File: src/rtl/mem_bus_arbiter_pkg.sv
// Shared definitions for the memory bus arbiter.
//   - BUS_WIDTH_DEFAULT    : default width of every address/data bus
//   - STARVE_LIMIT_DEFAULT : default number of back-to-back data grants
//                            tolerated while a fetch is waiting
//   - arb_state_e          : arbiter FSM state encoding
package mem_bus_arbiter_pkg;

    localparam int BUS_WIDTH_DEFAULT    = 32;
    localparam int STARVE_LIMIT_DEFAULT = 4;

    typedef enum logic [1:0] {
        ST_IDLE  = 2'd0,
        ST_ISSUE = 2'd1,
        ST_RESP  = 2'd2
    } arb_state_e;

endpackage

File: src/rtl/mem_bus_arbiter_starve_counter.sv
// Fetch starvation counter.
// Counts data grants issued while a fetch request is waiting. Cleared when
// the fetch is granted or when no fetch is pending, and saturates at
// STARVE_LIMIT. at_limit is registered so the arbiter sees a clean flag.
// Ports:
//   clk, reset     : clock, asynchronous active-high reset
//   fetch_pending  : fetch request currently asserted
//   data_grant     : data port granted on this edge
//   fetch_grant    : fetch port granted on this edge
//   at_limit       : counter equals STARVE_LIMIT
module arb_starve_counter #(
    parameter int STARVE_LIMIT = 4
) (
    input  logic clk,
    input  logic reset,
    input  logic fetch_pending,
    input  logic data_grant,
    input  logic fetch_grant,
    output logic at_limit
);

    localparam int            CW      = (STARVE_LIMIT < 1) ? 1 : $clog2(STARVE_LIMIT + 1);
    localparam logic [CW-1:0] LIMIT_C = CW'(STARVE_LIMIT);
    localparam logic [CW-1:0] ZERO_C  = {CW{1'b0}};
    localparam logic [CW-1:0] ONE_C   = CW'(1);

    logic [CW-1:0] count_r;
    logic [CW-1:0] count_nxt_s;

    // Next count: clear on fetch service or no waiting fetch, else count data grants.
    always_comb begin
        count_nxt_s = count_r;
        if (fetch_grant) begin
            count_nxt_s = ZERO_C;
        end else if (!fetch_pending) begin
            count_nxt_s = ZERO_C;
        end else if (data_grant) begin
            if (count_r == LIMIT_C) begin
                count_nxt_s = count_r;
            end else begin
                count_nxt_s = count_r + ONE_C;
            end
        end else begin
            count_nxt_s = count_r;
        end
    end

    // Counter and limit flag registers.
    always_ff @(posedge clk or posedge reset) begin
        if (reset) begin
            count_r  <= ZERO_C;
            at_limit <= (LIMIT_C == ZERO_C);
        end else begin
            count_r  <= count_nxt_s;
            at_limit <= (count_nxt_s == LIMIT_C);
        end
    end

endmodule

File: src/rtl/mem_bus_arbiter.sv
// Two-port memory bus arbiter (instruction fetch + data) onto a single
// synchronous memory. Each access takes an ISSUE cycle (strobe + grant)
// and a RESP cycle (read data returned), so one access per two cycles.
// Data has priority unless a fetch has been passed over STARVE_LIMIT times.
// Ports:
//   clk, reset                         : clock, async active-high reset
//   i_req/i_addr -> i_gnt/i_rvalid/i_rdata : fetch (read-only) port
//   d_req/d_we/d_addr/d_wdata -> d_gnt/d_rvalid/d_rdata : data port
//   m_addr/m_re/m_wr/m_wdata, m_rdata  : memory side; m_rdata valid the
//                                        cycle after m_re
module mem_bus_arbiter
    import mem_bus_arbiter_pkg::*;
#(
    parameter int BUS_WIDTH    = BUS_WIDTH_DEFAULT,
    parameter int STARVE_LIMIT = STARVE_LIMIT_DEFAULT
) (
    input  logic                 clk,
    input  logic                 reset,
    input  logic                 i_req,
    input  logic [BUS_WIDTH-1:0] i_addr,
    output logic                 i_gnt,
    output logic                 i_rvalid,
    output logic [BUS_WIDTH-1:0] i_rdata,
    input  logic                 d_req,
    input  logic                 d_we,
    input  logic [BUS_WIDTH-1:0] d_addr,
    input  logic [BUS_WIDTH-1:0] d_wdata,
    output logic                 d_gnt,
    output logic                 d_rvalid,
    output logic [BUS_WIDTH-1:0] d_rdata,
    output logic [BUS_WIDTH-1:0] m_addr,
    output logic                 m_re,
    output logic                 m_wr,
    output logic [BUS_WIDTH-1:0] m_wdata,
    input  logic [BUS_WIDTH-1:0] m_rdata
);

    arb_state_e state_r;
    arb_state_e state_nxt_s;

    logic any_req_s;
    logic arb_slot_s;
    logic grant_s;
    logic fetch_win_s;
    logic data_win_s;
    logic starve_hit_s;

    // Kind of the access currently in flight, used to route rvalid in RESP.
    logic lat_fetch_r;
    logic lat_read_r;
    logic lat_fetch_nxt_s;
    logic lat_read_nxt_s;

    logic                 i_gnt_nxt_s;
    logic                 d_gnt_nxt_s;
    logic                 i_rvalid_nxt_s;
    logic                 d_rvalid_nxt_s;
    logic                 m_re_nxt_s;
    logic                 m_wr_nxt_s;
    logic [BUS_WIDTH-1:0] m_addr_nxt_s;
    logic [BUS_WIDTH-1:0] m_wdata_nxt_s;

    // Arbitration happens only on edges leaving IDLE or RESP.
    assign any_req_s  = i_req | d_req;
    assign arb_slot_s = (state_r == ST_IDLE) || (state_r == ST_RESP);
    assign grant_s    = arb_slot_s & any_req_s;

    // Fetch wins when alone or when it has been starved long enough.
    assign fetch_win_s = i_req & (~d_req | starve_hit_s);
    assign data_win_s  = d_req & ~fetch_win_s;

    // Read data is passed straight through from memory on both ports.
    assign i_rdata = m_rdata;
    assign d_rdata = m_rdata;

    arb_starve_counter #(
        .STARVE_LIMIT (STARVE_LIMIT)
    ) u_starve (
        .clk           (clk),
        .reset         (reset),
        .fetch_pending (i_req),
        .data_grant    (grant_s & data_win_s),
        .fetch_grant   (grant_s & fetch_win_s),
        .at_limit      (starve_hit_s)
    );

    // FSM state register.
    always_ff @(posedge clk or posedge reset) begin
        if (reset) begin
            state_r <= ST_IDLE;
        end else begin
            state_r <= state_nxt_s;
        end
    end

    // FSM next-state logic.
    always_comb begin
        state_nxt_s = state_r;
        case (state_r)
            ST_IDLE: begin
                if (any_req_s) begin
                    state_nxt_s = ST_ISSUE;
                end else begin
                    state_nxt_s = ST_IDLE;
                end
            end
            ST_ISSUE: begin
                state_nxt_s = ST_RESP;
            end
            ST_RESP: begin
                if (any_req_s) begin
                    state_nxt_s = ST_ISSUE;
                end else begin
                    state_nxt_s = ST_IDLE;
                end
            end
            default: begin
                state_nxt_s = ST_IDLE;
            end
        endcase
    end

    // Output logic: next values of the registered outputs and latched access kind.
    always_comb begin
        i_gnt_nxt_s     = 1'b0;
        d_gnt_nxt_s     = 1'b0;
        i_rvalid_nxt_s  = 1'b0;
        d_rvalid_nxt_s  = 1'b0;
        m_re_nxt_s      = 1'b0;
        m_wr_nxt_s      = 1'b0;
        m_addr_nxt_s    = m_addr;
        m_wdata_nxt_s   = m_wdata;
        lat_fetch_nxt_s = lat_fetch_r;
        lat_read_nxt_s  = lat_read_r;

        // Entering ISSUE: latch the winner and drive its strobe and grant.
        if (grant_s) begin
            if (fetch_win_s) begin
                i_gnt_nxt_s     = 1'b1;
                m_re_nxt_s      = 1'b1;
                m_addr_nxt_s    = i_addr;
                lat_fetch_nxt_s = 1'b1;
                lat_read_nxt_s  = 1'b1;
            end else begin
                d_gnt_nxt_s     = 1'b1;
                m_re_nxt_s      = ~d_we;
                m_wr_nxt_s      = d_we;
                m_addr_nxt_s    = d_addr;
                m_wdata_nxt_s   = d_wdata;
                lat_fetch_nxt_s = 1'b0;
                lat_read_nxt_s  = ~d_we;
            end
        end else begin
            lat_fetch_nxt_s = lat_fetch_r;
            lat_read_nxt_s  = lat_read_r;
        end

        // Entering RESP: flag read data for whichever port issued a read.
        if (state_r == ST_ISSUE) begin
            i_rvalid_nxt_s = lat_fetch_r & lat_read_r;
            d_rvalid_nxt_s = ~lat_fetch_r & lat_read_r;
        end else begin
            i_rvalid_nxt_s = 1'b0;
            d_rvalid_nxt_s = 1'b0;
        end
    end

    // Registered outputs and latched access kind.
    always_ff @(posedge clk or posedge reset) begin
        if (reset) begin
            i_gnt       <= 1'b0;
            d_gnt       <= 1'b0;
            i_rvalid    <= 1'b0;
            d_rvalid    <= 1'b0;
            m_re        <= 1'b0;
            m_wr        <= 1'b0;
            m_addr      <= {BUS_WIDTH{1'b0}};
            m_wdata     <= {BUS_WIDTH{1'b0}};
            lat_fetch_r <= 1'b0;
            lat_read_r  <= 1'b0;
        end else begin
            i_gnt       <= i_gnt_nxt_s;
            d_gnt       <= d_gnt_nxt_s;
            i_rvalid    <= i_rvalid_nxt_s;
            d_rvalid    <= d_rvalid_nxt_s;
            m_re        <= m_re_nxt_s;
            m_wr        <= m_wr_nxt_s;
            m_addr      <= m_addr_nxt_s;
            m_wdata     <= m_wdata_nxt_s;
            lat_fetch_r <= lat_fetch_nxt_s;
            lat_read_r  <= lat_read_nxt_s;
        end
    end

endmodule

File: config.mk
export PLATFORM = ihp-sg13g2
export DESIGN_NAME = mem_bus_arbiter
export DESIGN_NICKNAME = d
export VERILOG_FILES = /design/src/rtl/mem_bus_arbiter_pkg.sv /design/src/rtl/mem_bus_arbiter_starve_counter.sv /design/src/rtl/mem_bus_arbiter.sv
export SDC_FILE = /design/constraint.sdc
export NUM_CORES = 1
export LEC_CHECK = 0
export BUFFER_PORTS_ARGS = -buffer_cell sg13g2_buf_2
export CORE_AREA = 22 22 156 159
export DETAILED_ROUTE_END_ITERATION = 8
export DIE_AREA = 0 0 178 181
export GPL_ROUTABILITY_DRIVEN = 1
export PLACE_DENSITY_LB_ADDON = 0.05
export SETUP_SLACK_MARGIN = 0.1
export SLEW_MARGIN = 20
export SYNTH_ARGS = -nofsm -noshare
export SYNTH_HDL_FRONTEND = slang
export SYNTH_SLANG_ARGS = --single-unit
File: constraint.sdc
create_clock -name clk -period 1.75 [get_ports clk]
set_clock_uncertainty 0.15 [all_clocks]
set_input_delay 0.175 -clock clk [delete_from_list [all_inputs] [get_ports clk]]
set_output_delay 0.175 -clock clk [all_outputs]
set_load 0.005 [all_outputs]
== Word-level counts from Yosys, hierarchy flattened ==
Index checks and enable logic that the tools add are counted.
Storage, ports and cells
  output and inout bits: 134
  bits in registers: 78
  input port bits: 133
Cells by class
  multiplexer cells: 17
  reductions and logical operators: 4
  add/subtract/negate cells: 1
  equality and inequality tests: 4
  bitwise operators: 13
Operators with widths (number)
  32-bit 2-to-1 mux: 1
  3-bit 2-to-1 mux: 4
  1-bit 2-to-1 mux: 11
  1-bit AND: 7
  3-bit == test, second input constant: 2
  1-bit NOT: 4
  2-bit case mux with 2 select lines: 1
  3-bit by 1-bit adder with 3-bit output, second input constant: 1
  2-bit by 1-bit == test with 1-bit output, second input constant: 1
  2-bit == test, second input constant: 1
  2-bit logical NOT: 1
  1-bit OR: 2
  2-bit AND reduction: 1
  2-bit OR reduction: 1
  1-bit logical OR: 1

== Logic depth before layout (Yosys ltp) ==
Gate-level depths: netlist (run 1).
  word-level depth: 10
  mapped depth: 6

== By module ==
From an unflattened synthesis (run 1), not the netlist that was laid out.
Second synthesis, totals
  cell total of the unflattened synthesis: 374
  area, all modules: 6665.8 µm²
By module, submodules not included
  mem_bus_arbiter: sequential area each 3625.2 µm², times used 1, area each 6331.9 µm², cells an instance 355
  arb_starve_counter: sequential area each 196.0 µm², times used 1, area each 333.8 µm², cells an instance 19

== Worst setup path after synthesis (run 1) ==
OpenSTA, ideal clock, no wires.
  kind: reg-to-reg
  start point: register state_r[0]
  end point: register m_wdata[10]
  data required time: 1.482 ns
  buffers on the path: 3
  path slack: 0.683 ns
  period minus slack after synthesis: 1.067 ns
  stages on the path, launching flop included: 7
  data arrival time: 0.799 ns
  library setup time: 0.118 ns
  cells stage by stage: dfrbpq_1 buf_8 nand2b_2 or2_1 buf_8 buf_16 mux2_1
Between the ends
  cells in the longest elaborated chain, start to end: 4
  elaborated cells between the ends (all ways): 5
  those cells by class: eq/ne (1); bitwise (1); reduce/logical (3)
Ends and longest elaborated chain
  start, declared: RTL line mem_bus_arbiter.sv:38  | arb_state_e state_r;
  start signal, assigned: RTL line mem_bus_arbiter.sv:92  | state_r <= state_nxt_s;
  2-bit == test / 2-bit logical NOT (equally long branches): RTL line mem_bus_arbiter.sv:65  | assign arb_slot_s = (state_r == ST_IDLE) || (state_r == ST_RESP);
  1-bit logical OR (*): RTL line mem_bus_arbiter.sv:65
  1-bit AND (*): RTL line mem_bus_arbiter.sv:66  | assign grant_s = arb_slot_s & any_req_s;
  2-bit AND reduction (no source line) (*)
  end signal, assigned: RTL line mem_bus_arbiter.sv:178  | m_wdata <= {BUS_WIDTH{1'b0}};
  end signal, assigned: RTL line mem_bus_arbiter.sv:189  | m_wdata <= m_wdata_nxt_s;
  end, declared: RTL line mem_bus_arbiter.sv:34  | output logic [BUS_WIDTH-1:0] m_wdata,
Every way passes the cells marked *; elsewhere a longest branch is shown, timed or not.
A chain may end at the register's enable or synchronous reset.

== Worst setup path in the final report (run 1) ==
  start point: register u_starve.at_limit
  end point: register m_addr[27]
Between the ends
  cells in the longest elaborated chain, start to end: 3
Ends and longest elaborated chain
  start, declared: RTL line mem_bus_arbiter_starve_counter.sv:19  | output logic at_limit
  start signal, assigned: RTL line mem_bus_arbiter_starve_counter.sv:52  | at_limit <= (LIMIT_C == ZERO_C);
  start signal, assigned: RTL line mem_bus_arbiter_starve_counter.sv:55  | at_limit <= (count_nxt_s == LIMIT_C);
  1-bit OR: RTL line mem_bus_arbiter.sv:69  | assign fetch_win_s = i_req & (~d_req | starve_hit_s);
  1-bit AND: RTL line mem_bus_arbiter.sv:69
  32-bit 2-to-1 mux: RTL line mem_bus_arbiter.sv:138  | if (fetch_win_s) begin
  end signal, assigned: RTL line mem_bus_arbiter.sv:177  | m_addr <= {BUS_WIDTH{1'b0}};
  end signal, assigned: RTL line mem_bus_arbiter.sv:188  | m_addr <= m_addr_nxt_s;
  end, declared: RTL line mem_bus_arbiter.sv:31  | output logic [BUS_WIDTH-1:0] m_addr,
Every way passes these cells.

==> impl_results.md, run 1 <==
- Maxcap violations: 0
- Tap cells: 0
- Mapped Area: slightly above 7000 um2
- Final-report max-slew violation count: 0
- CTS Sinks: about 80
- Drt via density: ~5.7
- Initial antenna violation count: 0
- Pint: between 3000 and 4000 uW
- Crit Path Category: register to register
- Final setup TNS: 0 ps
- Placed cells: between 500 and 600
- Switch Pwr: 927 uW
- Final hold violation count: 0
- Largest net degree at the start of global routing: 17
- Min Tclk post-route: about 1500 ps
- Num rows: 36
- Syn nets: about 550
- Peak per-stage delay on the critical path: 400 ps
- DR pass1 iterations: 4
- Relative slew slack: slightly above 90%
- Setup-failing EPs final: 0
- Logic pwr share: between 10% and 20%
- Top cells by area, synth: dfrbpq_1 (53%), buf_1 (9.1%), mux2_1 (8.8%)
- Layout fillers: a little under 1000
- CTS buffer count: 17
- CP cell instances: nand2b_2, buf_4, buf_1, a221oi_1, a22oi_1, dlygate4sd3_1
- Core Area: around 18000 um2
- Share of post-route cells with drive strength above 1: between 30% and 40%
- Worst Hold Slack: around 17 ps
- WL Metal2: about 9400 um
- Placer Congestion: between 0.5 and 0.6
- DR WL Metal4: 762 um
- Critical path capture point type: register
- Grt total ovfl: 0
- Commonest non-fill, non-tap cell in the layout: buf_2
- Critical path peak fanout: 8
- Reg power frac: 58.3%
- Post-DP HPWL: approximately 15000 um
- Leak Pwr: roughly 0.59 uW
- Clock Power Share: a little under a quarter
- Slowest-stage cell, CP: dlygate4sd3_1
- Commonest non-fill, non-tap cells in the layout: buf_2 (180), dlygate4sd3_1 (79), dfrbpq_1 (78)
- Failing checks: max-fanout violations
- CTS tree: built
- H-tree depth: 4
- Ys Warns: 1
- Reg area: 3820 um2
- VDD IR max: around 7600 uV
- Worst-margin pin slew: between 200 and 250 ps
- Max-fanout violation count: 1
- Post-synth top area cell: dfrbpq_1
- Layout area overhead: 40.4%
- PD cells: just under 500 nW/um2
- Register area share after synthesis: between 50% and 60%
- Routed Antenna Nets: 0
- Final core utilization: between 50% and 60%
- Routed len/inst: ~30 um
- Die area: around 32000 um2
- Non-Filler Instances: roughly 650
- Sw Share: a little under a fifth
- Starting density of the core: 39.7%
- Die Y: roughly 180 um
- Antenna diodes: 0
- Share of the synthesized area in the top cell type: 52.8%
- Chip width: roughly 180 um
- I/O pin total: between 200 and 300
- Synthesized area per cell: between 15 and 20 um2
- First-pass GRT wire length: between 20000 and 30000 um
- Tot GR Track Use: 7.97%
- Worst path arrival time: 1600 ps
- Status: complete, but fails checks
- Startpoint Class: register
- Drc violations: 0
- RSZ-0062 raised after global routing: false
- Final Cycle Share: ~88%
- Post-Syn Instances: 412
- CTS root buf: buf_4
- Metal3 wire length: between 9000 and 10000 um
- Netlist cell types: 22
- IO buf count: between 150 and 200
- Reg clk slew, reported paths: about 30 ps
- Buffer depth of the longest clock path: 2
- Initial DRC count: between 150 and 200
- Vias post-DR: roughly 3700
- Final nets: 784
- CP required: between 1500 and 2000 ps
- Worst-skew pair later-pin latency: 330 ps
- FF+latch count, synth: 78
- WL final: roughly 19000 um
- HP Class: input pin to register
- Multi-input combinational cell area: approximately 2400 um2
- Vias in the first global route: around 4000
- Max Clk Rate: 0.650 GHz
-- critical path, delay by kind of cell (launching register included) --
family / cells / cell delay, ps
buf+inv: 3 / 680
compound gates: 2 / 260
flops: 1 / 190
simple gates: 1 / 150
-- Yosys cell counts, drive strengths merged --
| master | n |
|---|---|
| inv | 39 |
| or2 | 1 |
| nor2b | 3 |
| nor2 | 2 |
| nand2 | 5 |
| a221oi | 32 |
| and3 | 1 |
| or4 | 2 |
| a21oi | 6 |
| a22oi | 32 |
| a21o | 1 |
| o21ai | 36 |
| nor3 | 3 |
| buf | 98 |
| nand2b | 4 |
| dfrbpq | 78 |
| and2 | 34 |
| mux2 | 35 |
-- final timing paths --
path                                             start                       to  slack [ps]  cells after the start
max reg2reg                u_starve.at_limit$_DFF_PP0_   m_addr[27]$_DFFE_PP0P_         210                      6
max                        u_starve.at_limit$_DFF_PP0_   m_addr[27]$_DFFE_PP0P_         210                      6
min reg2reg                       state_r[1]$_DFF_PP0_     state_r[1]$_DFF_PP0_         110                      1
max in group asynchronous                        reset   m_addr[25]$_DFFE_PP0P_         580                      5
min in group asynchronous                        reset  m_wdata[13]$_DFFE_PP0P_         350                      3
min                                          i_addr[6]    m_addr[6]$_DFFE_PP0P_          20                      4
-- registers in the layout, indices dropped and copies added, names as in the netlist, 2 cells and up --
register and flops:
state_r 2, m_wdata 32, m_addr 32, u_starve.count_r 3
-- power by group through the flow --
stage / Clock, uW / Combinational (uW) / Sequential, uW
2_1_floorplan: 0 / 388 / 2870
3_3_place_gp: 0 / 740 / 2880
3_5_place_dp: 0 / 746 / 2880
4_1_cts: 1190 / 892 / 2860
5_1_grt: 1260 / 979 / 2890
6_report: 1150 / 889 / 2860
-- what timing repair did --
| action | 4_1_cts | 5_1_grt |
|---|---|---|
| setup endpoints to repair | 0 | 9 |
| gates resized for setup | 0 | 3 |
| setup buffers | 0 | 4 |
| hold buffers | 78 | 1 |
| endpoints found under the hold margin | 74 | 1 |
-- area by class of cell --
class / instances / area share, %
clock buffer: 17 / 3.85
sequential: 78 / 37.6
clock inverter: 2 / 0.107
multi-input combinational: 197 / 23.2
inverter: 39 / 2.11
timing repair buffer: 318 / 33.2
-- cells by family (layout without fill, tap and decap cells) --
| kind of cell | Yosys count | in the layout | synth area share, % |
|---|---|---|---|
| AOI/OAI and AO/OA | 107 | 107 | 16.6 |
| buffers and inverters | 137 | 376 | 14.8 |
| DFF | 78 | 78 | 52.8 |
| muxes | 35 | 35 | 8.77 |
| and+or+nand+nor | 55 | 55 | 6.99 |
-- metal layers --
| metal | global-route usage (%) | vias to the layer above | share of wire, % |
|---|---|---|---|
| Metal5 | 0 | - | 0 |
| Metal4 | 0.0416 | 0 | 4.0 |
| Metal3 | 13.0 | 102 | 47 |
| Metal2 | 19.5 | 1708 | 49 |
| Metal1 | - | 1909 | - |
-- metrics by stage --
step                area (um2)  total power, uW  worst slack (ps)
floorplan                 7240             3250               539
global placement          8440             3620               383
detailed placement        8440             3630               369
CTS                      10100             4950               129
global route             10200             5120               104
finish                   10200             4900               212
No activity file was read; power rests on OpenSTA's default activity.
==> run 2, diff against run 1 <==
==> constraint.sdc (replaced) <==
create_clock -name clk -period 1.4 [get_ports clk]
set_clock_uncertainty 0.15 [all_clocks]
set_input_delay 0.14 -clock clk [delete_from_list [all_inputs] [get_ports clk]]
set_output_delay 0.14 -clock clk [all_outputs]
set_load 0.005 [all_outputs]
==> impl_results.md, run 2 (synthesis gave the netlist of run 1 again) <==
- Die area: 32200 um2 (unchanged)
- Reg power frac: 58.4% (about the same)
- Clock Power Share: 23.3% (-0.2 points)
- Critical path peak fanout: 8 (unchanged)
- Critical path capture point type: register
- Final-report max-slew violation count: 0 (unchanged)
- Reg area: 3820 um2 (unchanged)
- CTS Sinks: 78 (unchanged)
- Dpl ws: 123 ps (-246 ps)
- Chip width: 178 um (unchanged)
- Peak per-stage delay on the critical path: 360 ps (-40 ps)
- Tap cells: 0 (unchanged)
- Reg clk slew, reported paths: 30 ps (about the same)
- Biggest regs: m_addr (32), m_wdata (32), u_starve.count_r (3)
- Starting density of the core: 39.7% (unchanged)
- Most used cell, CP: buf_1
- R2R Setup Slk: 230 ps (+20 ps)
- Startpoint Class: input pin
- Share of post-route cells with drive strength above 1: 31.8% (+0.62 points)
- Logic pwr share: 18.3% (+0.2 points)
- Die Y: 181 um (unchanged)
- DR pass1 iterations: 4 (unchanged)
- IO buf count: 170 (unchanged)
- FF-to-FF End: m_wdata[11]$_DFFE_PP0P_
- Commonest non-fill, non-tap cells in the layout: buf_2 (183), dlygate4sd3_1 (100), dfrbpq_1 (78)
- Pint: 4980 uW (+25%)
- Min Tclk post-route: roughly 1200 ps
- Worst-case reg-to-reg path depth: 4 (-2)
- Final nets: 806 (+2.8%)
- Setup bufs post-CTS: 0 (unchanged)
- Slowest-stage cell, CP: dlygate4sd3_1
- Hold path endpoint: state_r[1]$_DFF_PP0_
- Routed Antenna Nets: 0 (unchanged)
- First-pass GRT wire length: 29100 um (+1.7%)
- Layout fillers: 927 (-5.0%)
- Placer Congestion: 0.559 (-0.36%)
- Crit path from: i_req
- Worst-margin pin slew: 248 ps (+13.9 ps)
- Worst path arrival time: 1300 ps (-300 ps)
- Layout area overhead: 46.3%
- Max-fanout violation count: 1 (unchanged)
- Crit Path Category: input pin to register
- CTS root buf: buf_4
- Antenna diodes: 0 (unchanged)
- Maxcap violations: 0 (unchanged)
- Non-Filler Instances: 673 (+3.4%)
- Final Cycle Share: around nine tenths
- Routed len/inst: 29.0 um (-2.0%)
- Setup WS post-layout: 155 ps (-57.0 ps)
- Worst-skew pair later-pin latency: 330 ps (about the same)
- Tot GR Track Use: 8.15% (+0.18 points)
- Max Clk Rate: around 0.80 GHz
- CP required: 1450 ps (-360 ps)
- HP Start: state_r[1]$_DFF_PP0_
- Switch Pwr: 1150 uW (+24%)
- Drt via density: 5.60 (-2.0%)
- Setup-failing EPs final: 0 (unchanged)
- Final setup TNS: 0 ps (unchanged)
- Relative slew slack: 90.1% (-0.55 points)
- I/O pin total: 267 (unchanged)
- Post-DP HPWL: 15100 um (+2.4%)
- CTS tree: built
- Initial DRC count: 230 (+30%)
- Largest net degree at the start of global routing: 17 (unchanged)
- Final hold violation count: 0 (unchanged)
- Failing checks: max-fanout violations
- Commonest non-fill, non-tap cell in the layout: buf_2
- Buffer depth of the longest clock path: 2 (unchanged)
- Status: complete, but fails checks
- Vias post-DR: 3767 (+1.3%)
- Placed cells: 554 (+0.91%)
- CP cell instances: dlygate4sd3_1, buf_2, buf_1, buf_1, and2_1, a221oi_1, a22oi_1
- WL final: 19500 um (+1.3%)
- HP Class: register to register
- Multi-input combinational cell area: 2360 um2 (about the same)
- Core Area: 18200 um2 (unchanged)
- CTS buffer count: 17 (unchanged)
- PD cells: 578 nW/um2 (+20%)
- Leak Pwr: 0.577 uW (-2.3%)
- Vias in the first global route: 4126 (+3.1%)
- Hold depth: 1 (-3)
- Num rows: 36 (unchanged)
- R2r startpoint: state_r[0]$_DFF_PP0_
- Sw Share: 18.8% (-0.096 points)
- Initial antenna violation count: 0 (unchanged)
- VDD IR max: 3630 uV (-52%)
- H-tree depth: 4 (unchanged)
- Grt total ovfl: 0 (unchanged)
- RSZ-0062 raised after global routing: false
- Drc violations: 0 (unchanged)
- Final Power: 6130 uW (+25%)
## run 2: cell count changes in the layout (fill, tap and decap cells not counted), moves of 2 or more
cell,change
buf_1,-10
buf_2,+3
buf_8,+2
buf_4,+6
dlygate4sd3_1,+21
## run 2: routing by layer
metal / vias to the layer above / wire length (um) / track usage, %
Metal5: - / 0 / 0
Metal4: 0 / 301 / 0.139
Metal3: 70 / 9160 / 13.3
Metal2: 1736 / 10100 / 19.9
Metal1: 1961 / - / -
## run 2: cell type report
type | count | area share, %
multi-input cells | 197 | 22.2
clock buffers | 17 | 3.70
repair buffers | 340 | 35.9
clock inverters | 2 | 0.103
inverters | 39 | 2.02
flip-flops and latches | 78 | 36.0
## run 2: power groups by stage
stage               sequential, uW  clock, uW  combinational (uW)
CTS                           3580       1470                1130
detailed placement            3600          0                 960
finish                        3580       1430                1120
floorplan                     3580          0                 485
global route                  3610       1550                1230
global placement              3610          0                 947
## run 2: metrics by stage
step | instance area, um2 | hold slack (ps) | utilization [%]
2_1_floorplan | 7240 | 82.1 | -
3_3_place_gp | 8560 | 91.9 | 47.0
3_5_place_dp | 8560 | 95.4 | 47.0
4_1_cts | 10600 | 110 | 58.1
5_1_grt | 10600 | 123 | 58.2
6_report | 10600 | 107 | 58.2
## run 2: worst max-delay path by stage
stage | to | slack (ps) | cells past startpoint
after CTS | m_wdata[31]$_DFFE_PP0P_ | 110 | 6
after floorplan | d_gnt$_DFF_PP0_ | 220 | 1
final | m_addr[27]$_DFFE_PP0P_ | 150 | 7
after detailed placement | m_wdata[31]$_DFFE_PP0P_ | 120 | 5
after global placement | m_addr[27]$_DFFE_PP0P_ | 180 | 6
after global routing | m_addr[0]$_DFFE_PP0P_ | 110 | 7
## run 2: worst max-delay path: cells and delay by family
kind                   cells  cell delay, ps
and+or+nand+nor            1             110
buffers and inverters      4             790
AOI/OAI and AO/OA          2             260
## run 2: repair_timing
action / CTS / global route
hold buffers: 100 / 0
setup endpoints to repair: 0 / 20
resized for setup: 0 / 2
hold endpoints to repair: 72 / 0
==> run 3, diff against run 2 <==
--- a/config.mk
+++ b/config.mk
@@ -11,6 +11,7 @@
 export DIE_AREA = 0 0 178 181
 export GPL_ROUTABILITY_DRIVEN = 1
 export PLACE_DENSITY_LB_ADDON = 0.05
+export REMOVE_ABC_BUFFERS = 1
 export SETUP_SLACK_MARGIN = 0.1
 export SLEW_MARGIN = 20
 export SYNTH_ARGS = -nofsm -noshare
==> impl_results.md, run 3 (synthesis gave the netlist of run 1 again) <==
- Grt total ovfl: 0 (unchanged)
- DR WL Metal4: 320 um (+6.3%)
- Dpl ws: 137 ps (+14.4 ps)
- Grt peak-use layer: Metal2
- Biggest regs: m_addr (32), m_wdata (32), u_starve.count_r (3)
- Min Tclk post-route: 1250 ps (+1.53 ps)
- Startpoint Class: input pin
- RSZ-0062 raised after global routing: true
- Reg clk slew, reported paths: 30 ps (about the same)
- Setup WS post-layout: 153 ps (-1.53 ps)
- Relative slew slack: 91.2% (+1.1 points)
- Routed len/inst: 32.6 um (+12%)
- Global-route Metal3 utilization: 15.2% (+1.9 points)
- Final-report max-slew violation count: 0 (unchanged)
- Chip width: 178 um (unchanged)
- CP required: 1450 ps (about the same)
- H-tree depth: 4 (unchanged)
- PD cells: 584 nW/um2 (+0.89%)
- Grt Metal2 use: 19.4% (-0.51 points)
- Critical path peak fanout: 8 (unchanged)
- First-pass GRT wire length: 31200 um (+7.2%)
- Final hold violation count: 0 (unchanged)
- DR pass1 iterations: 6 (+2)
- Commonest non-fill, non-tap cells in the layout: buf_2 (187), dlygate4sd3_1 (98), dfrbpq_1 (78)
- CTS tree: built
- Slowest-stage cell, CP: dlygate4sd3_1
- Layout area overhead: 44.9%
- Vias in the first global route: 4278 (+3.7%)
- Maxcap violations: 0 (unchanged)
- Die area: 32200 um2 (unchanged)
- Starting density of the core: 39.7% (unchanged)
- Drt via density: 5.89 (+5.2%)
- Status: complete, but fails checks
- CP cell instances: dlygate4sd3_1, buf_2, inv_1, buf_8, buf_1, a221oi_1, a22oi_1
- Antenna diodes: 0 (unchanged)
- R2r startpoint: state_r[0]$_DFF_PP0_
- Worst-margin pin slew: 221 ps (-27.0 ps)
- Worst path arrival time: 1300 ps (about the same)
- CTS root buf: buf_4
- Placer Congestion: 0.563 (+0.72%)
- Initial antenna violation count: 0 (unchanged)
- Share of post-route cells with drive strength above 1: 31.8% (about the same)
- Peak per-stage delay on the critical path: 360 ps (about the same)
- CTS Sinks: 78 (unchanged)
- Num rows: 36 (unchanged)
- Crit path from: i_req
- VDD IR max: 5370 uV (+48%)
- Worst Hold Slack: 7.47 ps (-99.1 ps)
- IO buf count: 170 (unchanged)
- Die Y: 181 um (unchanged)
- Post-DP HPWL: 16800 um (+12%)
- Setup-failing EPs final: 0 (unchanged)
- Max Clk Rate: 0.802 GHz (-0.12%)
- Tot GR Track Use: 8.96% (+0.81 points)
- I/O pin total: 267 (unchanged)
- WL final: 21700 um (+11%)
- Tap cells: 0 (unchanged)
- Final Power: 6130 uW (about the same)
- Max-fanout violation count: 1 (unchanged)
- Vias post-DR: 3927 (+4.2%)
- Largest net degree at the start of global routing: 17 (unchanged)
- Initial DRC count: 174 (-24%)
- Drc violations: 0 (unchanged)
- Final Cycle Share: 89.0% (+0.11 points)
- Final nets: 800 (-0.74%)
- Metal3 wire length: 10400 um (+14%)
- Core Area: 18200 um2 (unchanged)
- Layout fillers: 982 (+5.9%)
- Commonest non-fill, non-tap cell in the layout: buf_2
- Global Route Metal4 Usage: 0% (-0.14 points)
- Routed Antenna Nets: 0 (unchanged)
- Critical path capture point type: register
- Crit Path Category: input pin to register
- WL Metal2: 10000 um (-0.16%)
- Leak Pwr: 0.572 uW (-0.91%)
- Failing checks: max-fanout violations
- Worst-skew pair later-pin latency: 330 ps (about the same)
- Buffer depth of the longest clock path: 2 (unchanged)
- CTS buffer count: 17 (unchanged)
- HP Class: input pin to asynchronous set/reset pin
run 3: cell types whose count changed in the layout (fill, tap and decap cells not counted), sizes merged:
cell / before / now
buf: 257 / 253
dlygate4sd3: 100 / 98
run 3: layout make-up:
| class | instances | area, um2 | share of cell area [%] |
|---|---|---|---|
| clock buffers | 17 | 392 | 3.73 |
| flip-flops and latches | 78 | 3820 | 36.4 |
| multi-input cells | 197 | 2350 | 22.4 |
| clock inverters | 2 | 10.9 | 0.104 |
| inverters | 39 | 212 | 2.02 |
| repair buffers | 334 | 3710 | 35.3 |
run 3: critical path, delay by kind of cell:
kind	cells	cell delay, ps
AOI/OAI and AO/OA	2	290
buffers and inverters	5	870
run 3: power breakdown:
part           switching [uW]  total, uW  internal (uW)
combinational             448       1100            654
clock                     586       1450            865
sequential                127       3570           3450
run 3: path summary, 6_finish.rpt:
path,slack (ps),cells after the start,to
max reg2reg,190,4,m_wdata[19]$_DFFE_PP0P_
min reg2reg,110,1,state_r[1]$_DFF_PP0_
min in group clk,20,4,m_addr[25]$_DFFE_PP0P_
max,150,7,m_addr[23]$_DFFE_PP0P_
min,7,2,m_wdata[14]$_DFFE_PP0P_
max in group asynchronous,700,4,m_addr[16]$_DFFE_PP0P_
run 3: stage by stage:
step	cell area, um2	setup TNS (ps)	cells	util, %
2_1_floorplan	6380	-54380	314	-
3_3_place_gp	8480	0	550	46.5
3_5_place_dp	8480	0	550	46.5
4_1_cts	10500	0	667	57.5
5_1_grt	10500	0	667	57.6
6_report	10500	0	667	57.6
run 3: repair_timing:
action                                  in CTS  in global routing
hold endpoints to repair                    70                  0
hold buffers                                98                  0
endpoints found under the setup margin       0                 49
setup buffers                                0                  0
gates resized for setup                      0                  7
run 3: routing by layer:
metal / up-vias / share of wire [%]
Metal5: - / 4.4
Metal4: 31 / 1.5
Metal3: 103 / 48
Metal2: 1848 / 46
Metal1: 1945 / -
